### config.mk
export PLATFORM = ihp-sg13g2
export DESIGN_NAME = reg_file_16x32
export DESIGN_NICKNAME = d
export VERILOG_FILES = /design/src/rtl/regfile_pkg.sv /design/src/rtl/reg_word.sv /design/src/rtl/reg_file_16x32.sv
export SDC_FILE = /design/constraint.sdc
export NUM_CORES = 1
export LEC_CHECK = 0
export ABC_AREA = 1
export BUFFER_PORTS_ARGS = -buffer_cell sg13g2_buf_4
export CAP_MARGIN = 30
export CORE_ASPECT_RATIO = 0.75
export CORE_MARGIN = 30
export CORE_UTILIZATION = 55
export DETAILED_ROUTE_END_ITERATION = 10
export GPL_ROUTABILITY_DRIVEN = 0
export HOLD_SLACK_MARGIN = 0.05
export PLACE_DENSITY = 0.79
export SYNTH_ARGS = -nofsm -noshare
export SYNTH_HDL_FRONTEND = slang
export SYNTH_HIERARCHICAL = 1
export SYNTH_SLANG_ARGS = --single-unit
### constraint.sdc
create_clock -name i_clk -period 1.17 [get_ports i_clk]
set_clock_uncertainty 0.1 [all_clocks]
set_input_delay 0 -clock i_clk [delete_from_list [all_inputs] [get_ports i_clk]]
set_output_delay 0 -clock i_clk [all_outputs]
set_load 0.005 [all_outputs]
### src/rtl/regfile_pkg.sv
// Shared sizes, types and write-decode helper for the 16x32 register file.
package regfile_pkg;

  localparam int unsigned DATA_W   = 32;
  localparam int unsigned ADDR_W   = 4;
  localparam int unsigned NUM_REGS = 1 << ADDR_W;

  typedef logic [DATA_W-1:0] word_t;
  typedef logic [ADDR_W-1:0] idx_t;

  typedef struct packed {
    logic  en;
    idx_t  dest;
    word_t data;
  } wr_req_t;

  // One-hot write enable: bit idx set only when en is high.
  function automatic logic [NUM_REGS-1:0] decode_onehot(input logic en, input idx_t idx);
    logic [NUM_REGS-1:0] v;
    v      = '0;
    v[idx] = en;
    return v;
  endfunction

endpackage

### src/rtl/reg_word.sv
// Single DATA_W register with synchronous reset and load enable.
module reg_word
  import regfile_pkg::*;
(
  input  logic  i_clk,
  input  logic  i_rst,
  input  logic  i_en,
  input  word_t i_d,
  output word_t o_q
);

  word_t r_q;

  // Reset wins over a load in the same cycle.
  always_ff @(posedge i_clk) begin
    if (i_rst) begin
      r_q <= '0;
    end else if (i_en) begin
      r_q <= i_d;
    end
  end

  assign o_q = r_q;

endmodule

### src/rtl/reg_file_16x32.sv
// 16x32 register file: one write port, two combinational read ports, no bypass.
module reg_file_16x32
  import regfile_pkg::*;
(
  input  logic              i_clk,
  input  logic              i_rst,
  input  logic              i_wr_en,
  input  logic [ADDR_W-1:0] i_dest_sel,
  input  logic [DATA_W-1:0] i_wr_data,
  input  logic [ADDR_W-1:0] i_src1_sel,
  input  logic [ADDR_W-1:0] i_src2_sel,
  output logic [DATA_W-1:0] o_src1_data,
  output logic [DATA_W-1:0] o_src2_data
);

  wr_req_t             w_wr;
  logic [NUM_REGS-1:0] w_en;
  word_t               w_regs [NUM_REGS];

  assign w_wr = '{en: i_wr_en, dest: i_dest_sel, data: i_wr_data};

  always_comb begin
    w_en = '0;
    w_en = decode_onehot(w_wr.en, w_wr.dest);
  end

  for (genvar g = 0; g < NUM_REGS; g++) begin : g_reg
    reg_word u_reg (
      .i_clk (i_clk),
      .i_rst (i_rst),
      .i_en  (w_en[g]),
      .i_d   (w_wr.data),
      .o_q   (w_regs[g])
    );
  end

  // Reads see stored contents only; a same-cycle write appears after the edge.
  assign o_src1_data = w_regs[i_src1_sel];
  assign o_src2_data = w_regs[i_src2_sel];

endmodule

### ihp-sg13g2_excerpts/config.mk
# Excerpt of ihp-sg13g2/config.mk
# The design's config.mk overrides what is set with ?=.
export DONT_USE_CELLS += \
sg13g2_lgcp_1 \
sg13g2_sighold \
sg13g2_slgcp_1 \
sg13g2_dfrbp_2
export IO_PLACER_V ?= Metal2
export IO_PLACER_H ?= Metal3
export MIN_ROUTING_LAYER    ?= Metal2
export MAX_ROUTING_LAYER    ?= Metal5
### ihp-sg13g2_excerpts/tech.lef
# Excerpt of ihp-sg13g2/lef/sg13g2_tech.lef
LAYER Metal2
  TYPE ROUTING ;
  DIRECTION VERTICAL ;
  PITCH 0.48 ;
  WIDTH 0.20 ;
END Metal2
LAYER Metal3
  TYPE ROUTING ;
  DIRECTION HORIZONTAL ;
  PITCH 0.42 ;
  WIDTH 0.20 ;
END Metal3
LAYER Metal4
  TYPE ROUTING ;
  DIRECTION VERTICAL ;
  PITCH 0.48 ;
  WIDTH 0.20 ;
END Metal4
LAYER Metal5
  TYPE ROUTING ;
  DIRECTION HORIZONTAL ;
  PITCH 0.42 ;
  WIDTH 0.20 ;
END Metal5
# Excerpt of ihp-sg13g2/lef/sg13g2_stdcell.lef
SITE CoreSite
  CLASS CORE ;
  SIZE 0.48 BY 3.78 ;
END CoreSite
### ihp-sg13g2_excerpts/setRC.tcl
# Excerpt of ihp-sg13g2/setRC.tcl
# Resistance in kohm and capacitance in pF, per um of wire. Final timing uses extracted values instead.
set_layer_rc -layer Metal2 -resistance 2.53519E-03 -capacitance 1.69121E-04
set_layer_rc -layer Metal3 -resistance 1.54329E-03 -capacitance 1.82832E-04
set_layer_rc -layer Metal4 -resistance 6.31424E-04 -capacitance 1.66454E-04
set_layer_rc -layer Metal5 -resistance 6.84051E-04 -capacitance 8.57431E-05
set_wire_rc -signal -resistance 2.07259E-03 -capacitance 1.73072E-04
set_wire_rc -clock -resistance 2.48603E-03 -capacitance 1.44812E-04
### ihp-sg13g2_excerpts/cells.lib
/* An excerpt, not the whole library; the values are those that the flow read. It holds, for a
   selection of cell families, the type with the most total area after synthesis. Some cells of the
   worst setup path after layout are included. Some of that path's arcs have their delay table, with
   only the index points near the path's slews and loads. Further tables are examples, with their
   first few index points only. Other cells, attributes and tables are omitted. */
/* ihp-sg13g2/lib/sg13g2_stdcell_typ_1p20V_25C.lib */
library (sg13g2_stdcell_typ_1p20V_25C) {
  delay_model : table_lookup;
  capacitive_load_unit (1,pf);
  leakage_power_unit : "1pW";
  time_unit : "1ns";
  voltage_unit : "1V";
  input_threshold_pct_fall : 50;
  input_threshold_pct_rise : 50;
  nom_temperature : 25;
  nom_voltage : 1.2;
  output_threshold_pct_fall : 50;
  output_threshold_pct_rise : 50;
  slew_lower_threshold_pct_fall : 20;
  slew_lower_threshold_pct_rise : 20;
  slew_upper_threshold_pct_fall : 80;
  slew_upper_threshold_pct_rise : 80;
  operating_conditions (sg13g2_stdcell_typ_1p20V_25C) {
    process : 1;
    temperature : 25;
    voltage : 1.2;
  }
  lu_table_template (TIMING_DELAY_7x7ds1) {
    variable_1 : input_net_transition;
    variable_2 : total_output_net_capacitance;
  }
  power_lut_template (passive_POWER_7x1ds1) {
    variable_1 : input_transition_time;
  }
  cell (sg13g2_buf_1) {
    area : 7.2576;
    pin (X) {
      direction : "output";
      function : "A";
      timing () {
        related_pin : "A";
        timing_sense : positive_unate;
        timing_type : combinational;
        cell_rise (TIMING_DELAY_7x7ds1) {
          index_1 ("0.0186, 0.0966, 0.174, 0.3294");
          index_2 ("0.001, 0.0234, 0.039, 0.0648, 0.108");
          values ( \
            "0.0497009, 0.115315, 0.158891, 0.230819, 0.350969", \
            "0.0829743, 0.149228, 0.192875, 0.26469, 0.385024", \
            "0.103788, 0.170779, 0.214343, 0.286279, 0.406452", \
            "0.132908, 0.202704, 0.246186, 0.317797, 0.437829" \
          );
        }
      }
    }
    pin (A) {
      direction : "input";
      capacitance : 0.00226339;
      rise_capacitance : 0.00229273;
      fall_capacitance : 0.00223405;
    }
  }
  cell (sg13g2_buf_16) {
    area : 45.36;
    cell_leakage_power : 1385.39;
    pin (X) {
      direction : "output";
      function : "A";
      timing () {
        related_pin : "A";
        timing_sense : positive_unate;
        timing_type : combinational;
        cell_rise (TIMING_DELAY_7x7ds1) {
          index_1 ("0.0966, 0.174, 0.3294");
          index_2 ("0.001, 0.3744");
          values ( \
            "0.09361, 0.168776", \
            "0.118026, 0.195208", \
            "0.153532, 0.234971" \
          );
        }
      }
    }
    pin (A) {
      direction : "input";
      capacitance : 0.0170499;
      rise_capacitance : 0.0173358;
      fall_capacitance : 0.016764;
    }
  }
  cell (sg13g2_buf_8) {
    area : 23.5872;
    pin (X) {
      direction : "output";
      function : "A";
      timing () {
        related_pin : "A";
        timing_sense : positive_unate;
        timing_type : combinational;
        cell_fall (TIMING_DELAY_7x7ds1) {
          index_1 ("0.0966, 0.174");
          index_2 ("0.001, 0.1872, 0.312");
          values ( \
            "0.100198, 0.166951, 0.202729", \
            "0.124937, 0.193854, 0.229647" \
          );
        }
      }
    }
    pin (A) {
      direction : "input";
      capacitance : 0.00856578;
      rise_capacitance : 0.00870885;
      fall_capacitance : 0.00842272;
    }
  }
  cell (sg13g2_dfrbpq_1) {
    area : 48.9888;
    cell_leakage_power : 510.516;
    pin (Q) {
      direction : "output";
      function : "IQ";
    }
    pin (CLK) {
      direction : "input";
      capacitance : 0.00276968;
      rise_capacitance : 0.00296935;
      fall_capacitance : 0.00253673;
      internal_power () {
        rise_power (passive_POWER_7x1ds1) {
          index_1 ("0.0186, 0.0966");
          values ( \
            "0.0110468, 0.0106605" \
          );
        }
      }
    }
    pin (D) {
      direction : "input";
      capacitance : 0.00141962;
      rise_capacitance : 0.00140953;
      fall_capacitance : 0.00142972;
    }
    pin (RESET_B) {
      direction : "input";
      capacitance : 0.00508666;
      rise_capacitance : 0.00509659;
      fall_capacitance : 0.00507838;
    }
    ff (IQ,IQN) {
      clear : "RESET_B'";
      clocked_on : "CLK";
      next_state : "D";
    }
  }
  cell (sg13g2_inv_1) {
    area : 5.4432;
    cell_leakage_power : 63.0032;
    pin (Y) {
      direction : "output";
      function : "!(A)";
    }
    pin (A) {
      direction : "input";
      capacitance : 0.00286745;
      rise_capacitance : 0.0029192;
      fall_capacitance : 0.00281571;
    }
  }
  cell (sg13g2_nand2_1) {
    area : 7.2576;
    cell_leakage_power : 81.2456;
    pin (Y) {
      direction : "output";
      function : "!(A*B)";
      timing () {
        related_pin : "B";
        timing_sense : negative_unate;
        timing_type : combinational;
        cell_rise (TIMING_DELAY_7x7ds1) {
          index_1 ("0.0186, 0.0966");
          index_2 ("0.001, 0.0234");
          values ( \
            "0.0264791, 0.090237", \
            "0.0522366, 0.133473" \
          );
        }
      }
    }
    pin (A) {
      direction : "input";
      capacitance : 0.00288593;
      rise_capacitance : 0.00292764;
      fall_capacitance : 0.00284422;
    }
    pin (B) {
      direction : "input";
      capacitance : 0.00297812;
      rise_capacitance : 0.00309603;
      fall_capacitance : 0.0028602;
    }
  }
  cell (sg13g2_nor2b_2) {
    area : 12.7008;
    cell_leakage_power : 219.031;
    pin (Y) {
      direction : "output";
      function : "!(A+!B_N)";
    }
    pin (A) {
      direction : "input";
      capacitance : 0.00567165;
      rise_capacitance : 0.00582798;
      fall_capacitance : 0.00551533;
    }
    pin (B_N) {
      direction : "input";
      capacitance : 0.00268047;
      rise_capacitance : 0.00272502;
      fall_capacitance : 0.00263592;
    }
  }
}
======== Word level (Yosys, flattened, before mapping) ========
Index checks and enable logic that the tools add are counted.
W data, S select, Z words.
storage, ports and cells
  register bits ........................... 512
  bits of input ports ..................... 47
  output and inout port bits .............. 64
  word-level logic and storage cells ...... 32
operators by class
  order comparisons ....................... 4
  multiplexer cells ....................... 8
  bitwise logic cells ..................... 3
  reduce and logical (&&, ||, !) cells .... 1
operators by type and width
  kind                  count
  $bmux W32 S4          2
  $mux W32              4
  $and A16 B16 Y16      1
  $ge A5 B5 Y1 const B  2
  $not A4 Y5            2
  $lt A4 B5 Y1 const B  1
  $demux W1 S4          1
  $ge A4 B1 Y1 const B  1
  $logic_and A1 B1 Y1   1
  $mux W1               1

======== Longest topological paths before layout ========
  depth in word-level cells ............... 5
  mapped depth ............................ 10
  gate-level depth less buffers ........... 7

======== Hierarchy ========
The synthesis kept the hierarchy.
by module, submodules not included
  module          times used  cells each  area an instance (um^2)
  reg_word        16          237         3,514.5
  reg_file_16x32  1           2,680       23,157.2

======== Least setup slack after synthesis ========
OpenSTA, ideal clock, no wires.
  kind .................................... in2reg
  start point ............................. input port i_dest_sel[3]
  end point ............................... register g_reg[12].u_reg.r_q[12]
  library setup time ...................... 0.119 ns
  data arrival time ....................... 0.806 ns
  data required time ...................... 0.951 ns
  setup slack ............................. 0.145 ns
  stages on the path ...................... 8
  cells stage by stage .................... buf_2 -> inv_1 -> nor3_1 -> buf_16 -> inv_16 -> buf_16 -> nand2_2 -> nor2b_2
on the way
  longest elaborated chain between the ends .. 5
  elaborated cells on any way between the ends .. 6
  classes of those cells .................. order compare: 2; mux: 2; bitwise: 1; reduce/logical: 1
RTL lines
  item                                                                RTL line              RTL
  start: declaration                                                  reg_file_16x32.sv:8   input logic [ADDR_W-1:0] i_dest_sel,
  $lt A4 B5 Y1 (implied by the code) or $ge A4 B1 Y1 (tied branches)  regfile_pkg.sv:21     v[idx] = en;
  $logic_and A1 B1 Y1 (implied by the code)                           regfile_pkg.sv:21
  $mux W1 (implied by the code)                                       regfile_pkg.sv:21
  $demux W1 S4 *                                                      regfile_pkg.sv:21
  $and A16 B16 Y16 (no line) *                                        -
  named net w_en[12]                                                  reg_file_16x32.sv:17  logic [NUM_REGS-1:0] w_en;
  end signal: assignment                                              reg_word.sv:19        r_q <= i_d;
  end: declaration                                                    reg_word.sv:12        word_t r_q;
The timed path passes the listed nets; every way through them passes the cells marked *.
A chain may end at the register's enable or synchronous reset.

======== Final worst setup path ========
  start point ............................. input port i_src2_sel[2]
  end point ............................... output port o_src2_data[8]
on the way
  longest elaborated chain between the ends .. 4
RTL lines
  item                                         RTL line              RTL
  start: declaration                           reg_file_16x32.sv:11  input logic [ADDR_W-1:0] i_src2_sel,
  $not A4 Y5 (implied by the code)             reg_file_16x32.sv:39  assign o_src2_data = w_regs[i_src2_sel];
  $bmux W32 S4                                 reg_file_16x32.sv:39
  $mux W32 (implied by the code) (2 in a row)  reg_file_16x32.sv:39
  end: declaration                             reg_file_16x32.sv:13  output logic [DATA_W-1:0] o_src2_data
No other way between the ends. The select of a mux whose other input is x is not followed.

======== Use of the excerpt's cells after synthesis ========
instances and area
  cell type                      count  area (um^2)
  dfrbpq_1                       512    25,082.3
  nand2_1                        2,000  14,515.2
  inv_1                          1,402  7,631.4
  nor2b_2                        480    6,096.4
  buf_16                         131    5,942.2
  buf_8                          58     1,368.1
  buf_1                          9      65.3
  types not in the excerpt (17)  1,880  18,688.3
  total                          6,472  79,389.1

======== Cell delays on the worst setup path of the routed design ========
Loads are pin plus wire capacitance. Wire resistance can move a delay away from a plain table lookup.
launch
  kind .................................... in2out
  arrival at the input port ............... 0.0000 ns
arcs
  cell type  arc     edges         input wire delay (ns)  input slew (ns)  fanout  load capacitance (pF)  arc delay (ns)
  buf_4      A -> X  rise -> rise  0.0007                 0.0014           4       0.0841                 0.1279
  buf_16     A -> X  rise -> rise  0.0020                 0.0981           8       0.0788                 0.1089
  buf_8      A -> X  rise -> rise  0.0006                 0.0354           8       0.0839                 0.0945
  buf_8      A -> X  rise -> rise  0.0043                 0.0544           2       0.0074                 0.0758
  buf_1      A -> X  rise -> rise  0.0000                 0.0191           8       0.0416                 0.1660
  buf_1      A -> X  rise -> rise  0.0003                 0.1745           1       0.0042                 0.1136
  nand2_1    B -> Y  rise -> fall  0.0000                 0.0329           1       0.0044                 0.0540
  nand2_1    B -> Y  fall -> rise  0.0000                 0.0406           1       0.0057                 0.0480
  nand3_1    B -> Y  rise -> fall  0.0001                 0.0392           1       0.0053                 0.0866
  nand3_1    B -> Y  fall -> rise  0.0000                 0.0694           1       0.0081                 0.0708
  nand2_2    B -> Y  rise -> fall  0.0001                 0.0957           1       0.0281                 0.1233
  buf_8      A -> X  fall -> fall  0.0010                 0.1068           1       0.0135                 0.1080
end of the path
  data arrival time ....................... 1.1868 ns
  data required time ...................... 1.0700 ns
  setup slack ............................. -0.1168 ns

==> impl_metrics.env <==
export IMPL_status="finished, violations left"
export IMPL_failed_checks="max-fanout violations, negative setup slack"
export IMPL_crit_fanout=8
export IMPL_clkTransAtPathRegs_ns=0.02
export IMPL_worstSetupEndpointType="primary output"
export IMPL_drive_gt1_share_pct=30.5
export IMPL_path_common_cell="buf_8"
export IMPL_fin_crit_sh_pct=110
export IMPL_first_global_vias=40541
export IMPL_fp_dieW_um=499
export IMPL_holdCritPathClass="in2reg"
export IMPL_worstMarginPinSlew_ns=0.402
export IMPL_crit_family="buffers and inverters"
export IMPL_peakVddDrop_mv=39.3
export IMPL_syn_inst=6472
export IMPL_ff_latch_area_um2=25600
export IMPL_period_needed_ns=1.29
export IMPL_layout_setup_ws_ns=-0.117
export IMPL_vias_per_cell=5.58
export IMPL_areaGrowthSynthToFinish_pct=16.4
export IMPL_synthTopCellsByArea="dfrbpq_1 (32%), nand2_1 (18%), inv_1 (9.6%)"
export IMPL_synth_top_area_cell="dfrbpq_1"
export IMPL_yosys_register_bits=512
export IMPL_initial_core_util_pct=55.7
export IMPL_critPathSlowestCell="buf_1"
export IMPL_synthTopCellsByCount="nand2_1 (2000), inv_1 (1402), nand3_1 (776)"
export IMPL_synth_top_area_share_pct=31.6
export IMPL_htree_num_levels=4
export IMPL_ys_types=24
export IMPL_largest_register_ffs=512
export IMPL_setup_violations=71
export IMPL_p_per_area_nw_per_um2=508
export IMPL_timing_critical_path_buf_inv=7
export IMPL_seq_area_frac_synth_pct=31.6
export IMPL_finalSetupTns_ns=-2.69
export IMPL_cts_sinks=512
export IMPL_cts_root_buf="buf_16"
export IMPL_place_area_um2=84800
export IMPL_first_pass_iters=5
export IMPL_cts_buffer_depth=3
export IMPL_portBuffers=110
export IMPL_ant_nets=0
export IMPL_n_tap_cell=0
export IMPL_slew_headroom_pct=84.0
export IMPL_ff2ff_setup_slack_ns=0.15
export IMPL_yosysWarnings=19
export IMPL_grtUsageTotal_pct=13.4
export IMPL_final_fill_count=7257
export IMPL_cpPeakStageDelay_ns=0.17
export IMPL_wl_um=210000
export IMPL_drtIter0Drc=3611
export IMPL_critPathRequiredTime_ns=1.07
export IMPL_path_cells="buf_4, buf_16, buf_8, buf_8, buf_1, buf_1, nand2_1, nand2_1, nand3_1, nand3_1, nand2_2, buf_8"
export IMPL_num_antenna_cells=0
export IMPL_cellLeakagePower_nw=3840
export IMPL_wirelength_metal2_um=93600
export IMPL_place_ws_ns=-0.222
export IMPL_fin_nets=7763
export IMPL_slew_viol_final=0
export IMPL_rows=86
export IMPL_rsz0062_at_grt="true"
export IMPL_cap_violations=0
export IMPL_antenna_found_initial=0
export IMPL_ioPinCount=111
export IMPL_drv_fanout=1
export IMPL_grt_max_degree=17
export IMPL_synth_ff_type="dfrbpq_1"
export IMPL_grt_overflow=0
export IMPL_final_cell_area_um2=92400
export IMPL_core_um2=142000
export IMPL_clk_latency_ns=0.33
export IMPL_numCtsBuffers=81
export IMPL_cts_tree="done"
export IMPL_die_area_um2=194000
export IMPL_die_h_um=389
export IMPL_finalHoldViolations=0
export IMPL_drc=0
export IMPL_criticalPathCategory="in2out"
export IMPL_multi_input_area_um2=37200
export IMPL_wl_per_cell_um=27.2
export IMPL_syn_avg_cell_area_um2=12.3
export IMPL_power_mw=46.9
export IMPL_grt_first_pass_wirelength_um=306000
export IMPL_wl_metal4_um=20900
export IMPL_num_vias=43035
export IMPL_whs_ns=0.121
export IMPL_wl_metal3_um=94300
export IMPL_arrival_ns=1.19
export IMPL_synth_area_um2=79400
export IMPL_fmax_mhz=777
export IMPL_critPathLaunchType="input pin"
export IMPL_dp_hpwl_um=162000
export IMPL_synth_most_common_cell="nand2_1"
## power breakdown
group          internal [mW]  switching, mW
clock network           10.1           5.68
logic                   2.94           3.73
registers               24.3          0.195
total                   37.3           9.61
## final cells by class
class | instances | area share (%)
repair buffers | 1044 | 14.5
tie cells | 512 | 4.02
inverters | 1438 | 9.56
clock buffers | 81 | 3.98
multi-input cells | 4127 | 40.2
flip-flops and latches | 512 | 27.7
## logic make-up (layout without fill, tap and decap cells)
logic type             after synthesis  in the layout  share of synthesized area [%]
buffers and inverters             1817           2563                           22.3
DFF                                512            512                           31.6
AOI/OAI and AO/OA                   38             38                          0.434
other                               16            512                          0.146
and+or+nand+nor                   4089           4089                           45.5
## metal layers
layer	global-route usage (%)	part of all wire, %	up-vias
Metal1	-	-	21056
Metal2	30.9	45	19182
Metal3	22.4	45	2706
Metal4	1.24	9.9	91
Metal5	0.0985	0.50	-
## per-stage QoR
step                      util, %  cells
after floorplan                 -   6968
after global placement       59.5   7471
after detailed placement     59.6   7477
after CTS                    64.2   7673
after global routing         64.9   7714
final                        64.9   7714
## tightest hold or removal path: stages
cell     delay (ns)
buf_4          0.07
nand3_1        0.10
nor3_2         0.06
buf_8          0.11
inv_16         0.05
nand2_2        0.04
nor2b_2        0.07
## path summary, 6_finish.rpt
check / startpoint / end / cells after the start
setup / recovery: i_src2_sel[2] / o_src2_data[8] / 12
setup reg to reg: g_reg[7].u_reg/o_q[4]$_SDFFE_PP0P_ / g_reg[7].u_reg/o_q[4]$_SDFFE_PP0P_ / 5
hold / removal: i_wr_en / g_reg[12].u_reg/o_q[6]$_SDFFE_PP0P_ / 7
hold reg to reg: g_reg[4].u_reg/o_q[15]$_SDFFE_PP0P_ / g_reg[4].u_reg/o_q[15]$_SDFFE_PP0P_ / 3
## placed cells by master, fill, tap and decap left out, types with 32 or more instances in the layout
master	instances
buf_1	444
buf_16	91
buf_2	173
buf_4	138
buf_8	224
dfrbpq_1	240
dfrbpq_2	272
dlygate4sd3_1	55
inv_1	1233
inv_2	136
inv_4	52
nand2_1	1829
nand2_2	740
nand2b_1	81
nand3_1	776
nor2_1	102
nor2b_1	32
nor2b_2	480
tiehi	512
## repair_timing
item,CTS,global route
pin swaps,201,180
hold buffers,53,5
setup endpoints to repair,64,74
setup buffers,64,39
resized for setup,539,213
hold endpoints to repair,509,28
Power figures use the tool's default switching activity.
